File: src/rtl/periph_arb_pkg.sv
// Shared types and constants for the peripheral OBI arbiter: OBI request/response
// structs, arbiter FSM states and the watchdog response word.
package periph_arb_pkg;

  typedef enum logic [0:0] {
    IDLE     = 1'b0,
    WAIT_RSP = 1'b1
  } arb_state_e;

  localparam logic [31:0] TIMEOUT_RDATA = 32'hBADCAB1E;

  localparam int unsigned NHARTS_DEFAULT = 3;
  typedef logic [$clog2(NHARTS_DEFAULT)-1:0] hart_idx_t;

  typedef struct packed {
    logic        req;
    logic [31:0] addr;
    logic        we;
    logic [3:0]  be;
    logic [31:0] wdata;
  } obi_req_t;

  typedef struct packed {
    logic        gnt;
    logic        rvalid;
    logic [31:0] rdata;
  } obi_resp_t;

  // Owner index width; kept at least one bit wide.
  function automatic int unsigned idx_width(input int unsigned n);
    return (n > 1) ? $clog2(n) : 1;
  endfunction

endpackage

File: src/rtl/periph_rr_select.sv
// Combinational round-robin picker: first asserted request scanning from rr_ptr
// upwards, wrapping modulo NHARTS.
module periph_rr_select
  import periph_arb_pkg::*;
#(
  parameter int unsigned NHARTS = 3,
  parameter int unsigned IW     = idx_width(NHARTS)
) (
  input  logic [NHARTS-1:0] req,
  input  logic [IW-1:0]     rr_ptr,
  output logic [IW-1:0]     sel,
  output logic              valid
);

  logic [IW-1:0] cand;

  always_comb begin
    sel   = '0;
    valid = 1'b0;
    cand  = '0;
    for (int unsigned i = 0; i < NHARTS; i++) begin
      cand = IW'((32'(rr_ptr) + i) % NHARTS);
      if (!valid && req[cand]) begin
        valid = 1'b1;
        sel   = cand;
      end
    end
  end

endmodule

File: src/rtl/periph_obi_arbiter.sv
// Round-robin arbiter sharing one OBI slave port between NHARTS masters, one
// outstanding transaction. Optional response watchdog: PERIPH_ARB_TIMEOUT_EN.
module periph_obi_arbiter
  import periph_arb_pkg::*;
#(
  parameter int unsigned NHARTS         = 3,
  parameter int unsigned TIMEOUT_CYCLES = 64
) (
  input  logic      clk_i,
  input  logic      rst_ni,
  input  obi_req_t  master_req_i  [NHARTS],
  output obi_resp_t master_resp_o [NHARTS],
  output obi_req_t  slave_req_o,
  input  obi_resp_t slave_resp_i
);

  localparam int unsigned IW = idx_width(NHARTS);

  if (NHARTS < 2 || TIMEOUT_CYCLES < 2) begin : g_param_check
    $error("periph_obi_arbiter: NHARTS and TIMEOUT_CYCLES must both be >= 2");
  end

  arb_state_e    state_q, state_d;
  logic [IW-1:0] rr_ptr_q, rr_ptr_d;
  logic [IW-1:0] owner_q, owner_d;
  logic [IW-1:0] lock_sel_q, lock_sel_d;
  logic          lock_q, lock_d;

  logic [NHARTS-1:0] req_vec;
  logic [IW-1:0]     rr_sel, sel;
  logic              rr_valid, sel_valid, issue;
  logic              rsp_fire, tmo_hit, issue_ok;
  logic [31:0]       rsp_rdata;

  always_comb begin
    req_vec = '0;
    for (int unsigned h = 0; h < NHARTS; h++) req_vec[h] = master_req_i[h].req;
  end

  periph_rr_select #(.NHARTS(NHARTS), .IW(IW)) u_rr_select (
    .req    (req_vec),
    .rr_ptr (rr_ptr_q),
    .sel    (rr_sel),
    .valid  (rr_valid)
  );

  // A stalled address phase keeps its master until granted, even if a
  // higher-priority master raises req meanwhile.
  assign sel       = lock_q ? lock_sel_q : rr_sel;
  assign sel_valid = lock_q ? req_vec[lock_sel_q] : rr_valid;
  assign issue     = (state_q == IDLE) && issue_ok && sel_valid;
  assign rsp_fire  = (state_q == WAIT_RSP) && (slave_resp_i.rvalid || tmo_hit);
  assign rsp_rdata = slave_resp_i.rvalid ? slave_resp_i.rdata : TIMEOUT_RDATA;

`ifdef PERIPH_ARB_TIMEOUT_EN
  localparam int unsigned CNT_W = $clog2(TIMEOUT_CYCLES);

  logic [CNT_W-1:0] tmo_cnt_q, tmo_cnt_d;
  logic             stale_q, stale_d;

  assign tmo_hit  = (state_q == WAIT_RSP) && !slave_resp_i.rvalid &&
                    (tmo_cnt_q == CNT_W'(TIMEOUT_CYCLES - 1));
  assign issue_ok = !stale_q;

  // The late response of a timed-out transaction must not reach the next owner.
  always_comb begin
    tmo_cnt_d = '0;
    stale_d   = stale_q;
    if (state_q == WAIT_RSP) tmo_cnt_d = tmo_cnt_q + CNT_W'(1);
    if (tmo_hit) stale_d = 1'b1;
    else if (state_q == IDLE && slave_resp_i.rvalid) stale_d = 1'b0;
  end

  always_ff @(posedge clk_i or negedge rst_ni) begin
    if (!rst_ni) begin
      tmo_cnt_q <= '0;
      stale_q   <= 1'b0;
    end else begin
      tmo_cnt_q <= tmo_cnt_d;
      stale_q   <= stale_d;
    end
  end
`else
  assign tmo_hit  = 1'b0;
  assign issue_ok = 1'b1;
`endif

  always_comb begin
    state_d     = state_q;
    rr_ptr_d    = rr_ptr_q;
    owner_d     = owner_q;
    lock_d      = lock_q;
    lock_sel_d  = lock_sel_q;
    slave_req_o = '0;
    unique case (state_q)
      IDLE: begin
        if (issue) begin
          slave_req_o = master_req_i[sel];
          if (slave_resp_i.gnt) begin
            owner_d  = sel;
            rr_ptr_d = (sel == IW'(NHARTS - 1)) ? '0 : sel + IW'(1);
            lock_d   = 1'b0;
            state_d  = WAIT_RSP;
          end else begin
            lock_d     = 1'b1;
            lock_sel_d = sel;
          end
        end else begin
          lock_d = 1'b0;
        end
      end
      WAIT_RSP: begin
        if (rsp_fire) state_d = IDLE;
      end
      default: state_d = IDLE;
    endcase
  end

  always_comb begin
    for (int unsigned h = 0; h < NHARTS; h++) begin
      master_resp_o[h] = '0;
      if (issue && sel == IW'(h)) master_resp_o[h].gnt = slave_resp_i.gnt;
      if (rsp_fire && owner_q == IW'(h)) begin
        master_resp_o[h].rvalid = 1'b1;
        master_resp_o[h].rdata  = rsp_rdata;
      end
    end
  end

  always_ff @(posedge clk_i or negedge rst_ni) begin
    if (!rst_ni) begin
      state_q    <= IDLE;
      rr_ptr_q   <= '0;
      owner_q    <= '0;
      lock_q     <= 1'b0;
      lock_sel_q <= '0;
    end else begin
      state_q    <= state_d;
      rr_ptr_q   <= rr_ptr_d;
      owner_q    <= owner_d;
      lock_q     <= lock_d;
      lock_sel_q <= lock_sel_d;
    end
  end

endmodule

File: config.mk
export PLATFORM = asap7
export DESIGN_NAME = periph_obi_arbiter
export DESIGN_NICKNAME = d
export VERILOG_FILES = /design/src/rtl/periph_arb_pkg.sv /design/src/rtl/periph_rr_select.sv /design/src/rtl/periph_obi_arbiter.sv
export SDC_FILE = /design/constraint.sdc
export NUM_CORES = 1
export LEC_CHECK = 0
export BUFFER_PORTS_ARGS = -buffer_cell BUFx3_ASAP7_75t_R
export CAP_MARGIN = 0
export CORE_AREA = 1 1 13.4 13.6
export CORNER = WC
export CTS_CLUSTER_DIAMETER = 5
export DETAILED_ROUTE_END_ITERATION = 6
export DIE_AREA = 0 0 14.4 14.6
export PLACE_DENSITY = 0.71
export SYNTH_ARGS = -nofsm -noshare
export SYNTH_HDL_FRONTEND = slang
export SYNTH_HIERARCHICAL = 1
export SYNTH_MINIMUM_KEEP_SIZE = 0
export SYNTH_SLANG_ARGS = --single-unit
File: constraint.sdc
# times in ps, capacitances in fF
create_clock -name clk_i -period 730 [get_ports clk_i]
set_clock_uncertainty 5 [all_clocks]
set_input_delay 73 -clock clk_i [delete_from_list [all_inputs] [get_ports clk_i]]
set_output_delay 73 -clock clk_i [all_outputs]
set_load 1 [all_outputs]
==> metrics.txt, run 1 <==
clk sinks=8; share of cells above drive strength 1=92.16%; FF+latch area=3.033 µm²; Max FO, Critical Path=48; clock transition at the registers of the reported paths=21 ps; min-delay worst type=in2async; slowest stage cell, crit path=AO32x2; most common cell after layout, fill and taps aside=BUFx3; Mapped Cells=357; max incr delay on CP=102 ps; Post-route DRC=0; Total Neg Setup Slack=0 ps; reg2reg start=lock_q; most frequent cells in the layout=BUFx3 (417), AND2x2 (73), AO222x2 (70); Vias per Instance=6.933; worst-margin pin slew=259.1 ps; Worst setup SP type=register; filler instances=803; Area Growth Syn to Fin=85.37%; DPL Wire Length=1918 µm; tightest hold margin=18.99 ps; effective utilization at floorplan=28.49%; Cell Pwr Density=6121 nW/µm²; reg-to-reg endpoint=lock_sel_q[0]; Syn. warnings=33; Placed Cells=841; vias in the first global route=5894; die area=210.2 µm²; Pins Over Slew Limit=0; drt first pass iters=4; pin count of the biggest net entering global routing=73; Final Setup Violations=0; Pleak=1494 nW; Yosys cell types=26; crit-path leading delay family=compound AO/OA/AOI/OAI gates; required time worst endpoint=652 ps; synthesized area=43.76 µm²; die width=14.40 µm; ant diodes=0; area of the multi-input gates=35.95 µm²; DP Area=80.73 µm²; M3 wire length=937 µm; TritonCTS clock tree=built; Clock Path Buffers=2; crit-path cells=INVx1, INVx1, AND3x1, OA21x2, AO32x2, BUFx6f, AO222x2, AND2x2, BUFx3; CP dominant cell by count=INVx1; Root Driver=BUFx4; Row Count=46; via count=5858; Post-layout nets=1001; RSZ-0062 raised after global routing=false; post-route insts no fill=845; flop2flop setup slack=207 ps; Overflow after GRT=0; first-pass GRT wire length=3175 µm; FMAX=1445 MHz; Yosys reg bits=8; IO buf count=417; status=finished, final reports clean; Final Cell Area=81.11 µm²; Slew HR=19.04%; MaxCap Viol Count=0; CTS Buf Count=3; Wirelength per Cell=2.596 µm; total power draw=496.4 µW; WS Path Type=reg2out; Final ANT Viol Nets=0; M4 wirelength from detailed routing=437 µm; Worst Path Buf+Inv=4; Post-CTS Resized=0; H-tree lvl count=1; crit end category=output port; Iteration-0 DRC Markers=112; Tcrit/Tclk final=94.82%; crit path DAT=614 ps; Ports=418; Placeable Area=153.6 µm²; setup repair bufs after CTS=0; DRT M2 WL=601 µm; sequential share of the synthesized area=6.931%; aggregate global-route resource usage=11.95%; Reg2Reg Depth=6; Die H=14.60 µm; Peak VDD IR=0.002066 V; final wirelength=2194 µm; Worst-Skew Late Latency=67 ps; gpl congestion=0.6945; final hold violations=0; syn avg cell area=0.1226 µm²; crit path time final=692.2 ps
## cell usage after synthesis, drive strengths merged
master,n,area share (%)
AND2,135,35
AO222,70,28
BUF,46,9.1
OA21,44,10
INV,17,1.8
DFFASRHQN,8,6.9
AND3,6,1.2
AO21,6,1.2
NAND2,4,0.80
OR2,4,0.80
AO32,3,0.80
AOI21,3,0.80
OA211,2,0.53
OR3,2,0.40
AO221,1,0.33
AO22,1,0.30
AOI211,1,0.40
AOI221,1,0.47
NOR2,1,0.20
OAI22,1,0.33
TIEHI,1,0.10
## report_power, final
part           leakage (nW)  internal [mW]  total [mW]  switching (mW)
Sequential             20.0         0.0185      0.0247         0.00617
Combinational          1470          0.280       0.462           0.180
Clock                  4.95        0.00575     0.00945         0.00370
## area by class of cell
cell class              instances  share of cell area, %
repair buffers                432                  46.85
multi-input cells             285                  44.33
flip-flops and latches          8                  3.739
well taps                      92                  3.308
inverters                      17                 0.9707
tie cells                       8                 0.4314
clock buffers                   3                 0.3775
## sequential cells by signal, summed over array words and instances (netlist names)
name        cells
rr_ptr_q        2
lock_q          1
state_q         1
lock_sel_q      2
owner_q         2
## worst max path at each step
| stage | startpoint | end | depth (start not counted) |
|---|---|---|---|
| floorplan | rr_ptr_q[1] | slave_req_o[10] | 10 |
| global placement | rr_ptr_q[1] | slave_req_o[68] | 9 |
| detailed placement | rr_ptr_q[1] | slave_req_o[8] | 9 |
| CTS | rr_ptr_q[1] | slave_req_o[8] | 9 |
| global route | rr_ptr_q[1] | slave_req_o[68] | 9 |
| finish | rr_ptr_q[1] | slave_req_o[8] | 9 |
## metrics by stage
stage	worst slack, ps	utilization, %
after global routing	21.21	52.81
after CTS	47.95	52.81
after global placement	126.3	52.56
after detailed placement	123.1	52.56
after floorplan	215.9	-
final	37.78	52.81
## metal layers
metal,GRT usage [%],vias up,share of wire (%)
M7,0,-,0
M3,22.03,634,43
M4,10.77,219,20
M5,6.225,2,9.9
M6,0,0,0
M1,-,2157,-
M2,20.23,2846,27
## kinds of logic after synthesis
family,after synthesis,synth area share [%]
buf+inv,63,10.90
compound gates,133,43.42
flops,8,6.931
other cells,1,0.09997
simple gates,152,38.65
## timing repair
item / in CTS / in global routing
hold buffers: 1 / 0
hold endpoints to repair: 8 / 0
setup endpoints to repair: 0 / 0
Note: power is estimated with default switching activity, not from simulation.
==> run 2, diff against run 1 <==
- ABC_AREA: default -> 1
- CORE_AREA: 1 1 13.4 13.6 -> 1 1 13.5 13.7
- DIE_AREA: 0 0 14.4 14.6 -> 0 0 14.5 14.7
- PLACE_DENSITY: 0.71 -> 0.82
==> run 2 against run 1 <==
Effect of this change:
- sequential power decreased by 6%
- non-clock buffer count increased by 20
- die area increased by 1.4%
- register-to-register slack got worse by 26 ps
- global-route usage increased by 0.88 points
- final cell count increased by 30%
- core utilization increased by 12 points
- critical endpoint is now slave_req_o[13]
- count of clock-buffer cells in the layout unchanged
==> metrics.txt, run 2 <==
crit end category=output port; Post-synth top cells=AND2x2 (104), AND3x1 (96), OAI21x1 (90); Pleak=1655 nW (+11%); Clock Path Buffers=2 (unchanged); Psw=352.5 µW (+85%); Worst setup startpoint=rr_ptr_q[0]; share of cells above drive strength 1=61.55% (-31 points); final wirelength=2419 µm (+10%); H-tree lvl count=1 (unchanged); Overflow after GRT=0 (unchanged); Mapped Cells=608 (+70%); Wirelength per Cell=2.207 µm (-15%); Cell Pwr Density=6914 nW/µm² (+13%); RSZ-0062 raised after global routing=true; Max FO, Critical Path=74 (+54%); Top FF cell, synth=DFFASRHQNx1; Combinational Power Share=95.4% (+2.3 points); final core occ=65.01% (+12 points); Final Setup Violations=0 (unchanged); clock transition at the registers of the reported paths=19 ps (-2 ps); Die H=14.70 µm (+0.68%); crit path DAT=648 ps (+33 ps); die area=213.2 µm² (+1.4%); Final Cell Area=100.7 µm² (+24%); Internal=342.2 µW (+12%); Final ANT Viol Nets=0 (unchanged); gpl congestion=0.6145 (-12%); IO buf count=417 (unchanged); Total Neg Setup Slack=0 ps (unchanged); Iteration-0 DRC Markers=175 (+56%); Worst-Skew Late Latency=65 ps (-2 ps); post-synthesis async set-or-reset flop share=100.0% (unchanged); Root Driver=BUFx4; via count=7239 (+24%); die width=14.50 µm (+0.69%); post-route insts no fill=1096 (+30%); MaxCap Viol Count=0 (unchanged); Worst setup SP type=register; Yosys cell types=27 (+3.8%); Regs by FF count=lock_sel_q (2), owner_q (2), rr_ptr_q (2); count leader, synth=AND2x2; Syn. warnings=33 (unchanged); status=finished, final reports clean; WS Path Type=reg2out; final hold violations=0 (unchanged); pin count of the biggest net entering global routing=75 (+2.7%); aggregate global-route resource usage=12.84% (+0.88 points); Reg2Reg Depth=14 (+8); Placed Cells=1077 (+28%); most frequent cells in the layout=BUFx3 (420), AND2x2 (101), AND3x1 (96); vias in the first global route=6907 (+17%); Row Count=46 (unchanged); clock network fraction of design power=1.3% (-0.6 points); sequential share of the synthesized area=4.962% (-2.0 points); Pins Over Slew Limit=0 (unchanged); drt first pass iters=4 (unchanged); Vias per Instance=6.605 (-4.7%); Area Growth Syn to Fin=64.79%; area fraction of the dominant cell type after synthesis=17.18% (-11 points); worst-margin pin slew=269.2 ps (+10.11 ps); Ports=418 (unchanged); filler instances=864 (+7.6%); most common cell after layout, fill and taps aside=BUFx3; cell taking the most area after synthesis=OAI21x1; required time worst endpoint=652 ps (about the same); Slew HR=15.88% (-3.2 points); ant diodes=0 (unchanged); Post-route DRC=0 (unchanged); CTS Buf Count=3 (unchanged); DP Area=96.99 µm² (+20%); syn avg cell area=0.1005 µm² (-18%); FMAX=1378 MHz (-4.6%); crit path time final=725.6 ps (+33.38 ps); clk sinks=8 (unchanged); effective utilization at floorplan=39.45% (+11 points); TritonCTS clock tree=built; net switching fraction of the power=50.62% (+12 points); Tcrit/Tclk final=99.40% (+4.6 points); Peak VDD IR=0.003182 V (+54%); synthesized area=61.12 µm² (+40%); min-delay worst type=in2async; Yosys reg bits=8 (unchanged); first-pass GRT wire length=3554 µm (+12%); reg2reg start=rr_ptr_q[0]; Synth area leaders=OAI21x1 (17%), AND2x2 (15%), AOI21x1 (15%); DPL Wire Length=1984 µm (+3.4%); Flop pwr share=3.3% (-1.7 points); Placeable Area=154.9 µm² (+0.87%); Post-layout nets=1252 (+25%)
-- run 2: cell types whose count changed in the layout (fill, tap and decap cells not counted), moves of 6 or more --
cell / before / now
AND2x2: 73 / 101
AOI21x1: 3 / 76
BUFx12f: 0 / 7
OA21x2: 44 / 38
OAI21x1: 0 / 90
NAND2x1: 4 / 76
AO21x1: 6 / 0
AND2x4: 62 / 3
AND3x1: 6 / 96
NOR2x1: 1 / 14
NAND2x2: 0 / 8
AO222x2: 70 / 0
-- run 2: cell type report --
cell class	count	area (µm²)	area share, %
tap	92	2.683	2.664
timing repair buffer	452	41.49	41.20
sequential	8	3.033	3.011
multi-input combinational	513	51.67	51.30
clock buffer	3	0.3062	0.3040
inverter	20	1.181	1.173
tie	8	0.3499	0.3474
-- run 2: final timing paths --
path,end,slack (ps)
setup / recovery,slave_req_o[13],4
setup reg to reg,rr_ptr_q[0],180
max in group asynchronous,state_q,683
min in group clk_i,lock_sel_q[0],41
hold / removal,lock_sel_q[1],24
hold reg to reg,owner_q[1],94
-- run 2: power by group through the flow --
stage / clock network [mW] / registers (mW) / logic (mW)
after detailed placement: 0 / 0.0234 / 0.625
final: 0.00901 / 0.0232 / 0.664
after global routing: 0.00929 / 0.0237 / 0.696
after floorplan: 0 / 0.0187 / 0.463
after CTS: 0.00898 / 0.0233 / 0.632
after global placement: 0 / 0.0233 / 0.623
-- run 2: through the flow --
step	worst slack, ps	hold slack (ps)	power, mW
final	4.404	23.55	0.6964
after global routing	-8.824	25.30	0.7286
after floorplan	131.3	39.75	0.4815
after global placement	36.45	65.82	0.6463
after detailed placement	30.27	65.92	0.6487
after CTS	-6.445	25.11	0.6645
-- run 2: critical path: stages, from the launching register on --
cell         delay (ps)
DFFASRHQNx1          85
INVx1                23
BUFx6f               40
NOR2x2               27
INVx2                18
AOI21x1              17
NOR2x1               22
NOR2x1               24
AOI21x1              30
NAND2x2              17
INVx2                16
NAND2x2              18
NAND2x2              33
BUFx12f              49
AND2x2               53
OAI21x1              17
AOI21x1              21
BUFx3                36
-- run 2: cell families after synthesis --
group           Yosys count  share of synthesized area, %
compound gates          204                         38.02
buf+inv                  86                         11.12
flops                     8                         4.962
other cells               1                       0.07156
simple gates            309                         45.83
-- run 2: layer usage --
metal / track usage (%) / vias to the layer above / routed length, µm
M1: - / 2833 / -
M2: 24.57 / 3524 / 727
M3: 23.02 / 682 / 1000
M4: 9.622 / 200 / 459
M5: 6.314 / 0 / 233
M6: 0 / 0 / 0
M7: 0 / - / 0
-- run 2: repair_timing --
item,4_1_cts,5_1_grt
endpoints found under the setup margin,72,72
endpoints found under the hold margin,8,0
gates resized for setup,18,34
pin swaps,0,4
hold buffers,1,0
gates cloned,0,5
setup buffers,1,9
==> run 3, diff against run 2 <==
- CORE_AREA: 1 1 13.5 13.7 -> default
- CORE_MARGIN: default -> 1
- CORE_UTILIZATION: default -> 49
- DIE_AREA: 0 0 14.5 14.7 -> default
- PLACE_DENSITY: 0.82 -> 0.92
- SYNTH_HIERARCHICAL: 1 -> default
- SYNTH_MINIMUM_KEEP_SIZE: 0 -> default
==> run 3 against run 2 <==
Effect of this change:
- non-clock buffer count decreased by 5
- maximum frequency increased by 4.6%
- clock power increased by 1%
- via count increased by 16%
- highest routed layer unchanged
- synthesized area increased by 26%
- critical endpoint is now slave_req_o[54]
==> metrics.txt, run 3 <==
status=finished, final reports clean; Mapped Cells=809 (+33%); most common cell after layout, fill and taps aside=BUFx3; pin count of the biggest net entering global routing=70 (-6.7%); WS Path Type=reg2out; Worst setup SP type=register; aggregate global-route resource usage=14.57% (+1.7 points); H-tree lvl count=1 (unchanged); tightest hold margin=18.37 ps (-5.180 ps); share of cells above drive strength 1=51.26% (-10 points); DPL Wire Length=2247 µm (+13%); Top FF cell, synth=DFFASRHQNx1; Peak VDD IR=0.003849 V (+21%); Area Growth Syn to Fin=46.01%; Wirelength per Cell=2.023 µm (-8.4%); crit path time final=693.9 ps (-31.72 ps); CTS Buf Count=3 (unchanged); Post-synth top cells=INVx1 (151), AOI21x1 (141), AND2x2 (102); DP Area=111.4 µm² (+15%); Regs by FF count=lock_sel_q (2), owner_q (2), rr_ptr_q (2); ant diodes=0 (unchanged); via count=8373 (+16%); crit end category=output port; Placeable Area=154.9 µm² (unchanged); die width=14.52 µm (+0.12%); Root Driver=BUFx4; MaxCap Viol Count=0 (unchanged); Ports=418 (unchanged); Vias per Instance=6.511 (-1.4%); Slew HR=9.470% (-6.4 points); worst-margin pin slew=289.7 ps (+20.53 ps); Cell Pwr Density=6968 nW/µm² (+0.77%); die area=210.7 µm² (-1.1%); sequential share of the synthesized area=3.950% (-1.0 points); effective utilization at floorplan=49.56% (+10 points); IO buf count=417 (unchanged); filler instances=788 (-8.8%); vias in the first global route=8038 (+16%); count leader, synth=INVx1; Total Neg Setup Slack=0 ps (unchanged); Post-CTS Resized=0 (-18); final wirelength=2601 µm (+7.5%); Tcrit/Tclk final=95.05% (-4.3 points); min-delay worst type=in2async; Yosys reg bits=8 (unchanged); clk sinks=8 (unchanged); required time worst endpoint=652 ps (about the same); Iteration-0 DRC Markers=198 (+13%); M4 wirelength from detailed routing=432 µm (-5.9%); DRT M2 WL=753 µm (+3.6%); FMAX=1441 MHz (+4.6%); Syn. warnings=1 (-97%); Synth area leaders=AOI21x1 (21%), OAI21x1 (12%), AND2x2 (12%); cell taking the most area after synthesis=AOI21x1; Post-route DRC=0 (unchanged); clock transition at the registers of the reported paths=20 ps (about the same); top layer in use=M5; Post-layout nets=1442 (+15%); most frequent cells in the layout=BUFx3 (426), INVx1 (151), AOI21x1 (141); Final Setup Violations=0 (unchanged); Final ANT Viol Nets=0 (unchanged); post-synthesis async set-or-reset flop share=100.0% (unchanged); Clock Path Buffers=2 (unchanged); first-pass GRT wire length=3971 µm (+12%); Die H=14.52 µm (-1.2%); Row Count=46 (unchanged); Yosys cell types=28 (+3.7%); RSZ-0062 raised after global routing=false; Worst-Skew Late Latency=66 ps (about the same); drt first pass iters=5 (+1); Pleak=1685 nW (+1.8%); Overflow after GRT=0 (unchanged); total power draw=781.1 µW (+12%); crit path DAT=616 ps (-32 ps); area fraction of the dominant cell type after synthesis=21.42% (+4.2 points); Final Cell Area=112.1 µm² (+11%); M3 wire length=1081 µm (+8.1%); synthesized area=76.78 µm² (+26%); final hold violations=0 (unchanged); syn avg cell area=0.09490 µm² (-5.6%); TritonCTS clock tree=built; Max FO, Critical Path=22 (-70%); Pins Over Slew Limit=0 (unchanged); gpl congestion=0.6089 (-0.91%)
==> run 3: cell types whose count changed after synthesis, moves of 10 or more <==
cell	delta
INVx1	+137
AND3x1	-70
AOI21x1	+65
NOR2x1	+53
BUFx3	-17
BUFx2	+10
==> run 3: routing by layer <==
metal | global-route usage (%) | vias to the layer above
M1 | - | 3273
M2 | 28.16 | 4043
M3 | 25.76 | 749
M4 | 8.357 | 308
M5 | 9.992 | 0
M6 | 0 | 0
M7 | 0 | -
==> run 3: critical path, stage by stage (launching register included) <==
cell and delay, ps:
DFFASRHQNx1 94, BUFx3 46, INVx8 18, NAND2x1 22, AOI21x1 28, NOR2x2 29, NAND2x2 25, OAI21x1 18
OAI21x1 23, OAI21x1 74, BUFx6f 75, NAND2x1 34, AOI21x1 21, BUFx3 33
==> run 3: cell type report <==
| cell class | count | area, µm² | area share (%) |
|---|---|---|---|
| clock buffers | 3 | 0.3062 | 0.2731 |
| inverters | 154 | 6.984 | 6.230 |
| multi-input cells | 574 | 59.09 | 52.71 |
| flip-flops and latches | 8 | 3.033 | 2.705 |
| well taps | 92 | 2.683 | 2.393 |
| tie cells | 8 | 0.3499 | 0.3121 |
| repair buffers | 447 | 39.66 | 35.38 |
==> run 3: worst paths after layout <==
check / from / end / slack, ps / cells after the start
max: rr_ptr_q[1] / slave_req_o[54] / 36 / 13
min: rst_ni / lock_sel_q[0] / 18 / 2
max reg2reg: lock_q / rr_ptr_q[0] / 225 / 7
min reg2reg: state_q / lock_q / 94 / 1
max in group asynchronous: rst_ni / owner_q[0] / 687 / 2
min in group clk_i: slave_resp_i[32] / state_q / 57 / 2
==> run 3: power by group <==
part,total [mW],switching [mW],leakage [nW],internal [mW]
combinational,0.749,0.430,1660,0.318
sequential,0.0228,0.00588,18.3,0.0169
clock,0.00913,0.00338,4.95,0.00574
total,0.781,0.439,1680,0.340
==> run 3: metrics by stage <==
stage               std cells  setup slack, ps  util, %
floorplan                 816            188.3        -
global placement         1279            77.01    71.91
detailed placement       1279            63.73    71.91
CTS                      1286            38.38    72.36
global route             1286            4.822    72.36
finish                   1286            36.13    72.36
==> run 3: cells by family (layout without fill, tap and decap cells) <==
group           after synthesis  after routing  synth area share, %
simple gates                309            309                37.37
buf+inv                     226            604                19.03
flops                         8              8                3.950
other cells                   1              8              0.05697
compound gates              265            265                39.59
==> run 3: timing repair <==
action                                  4_1_cts  5_1_grt
setup buffers                                 3        0
hold buffers                                  1        0
endpoints found under the hold margin         8        0
endpoints found under the setup margin       61        0
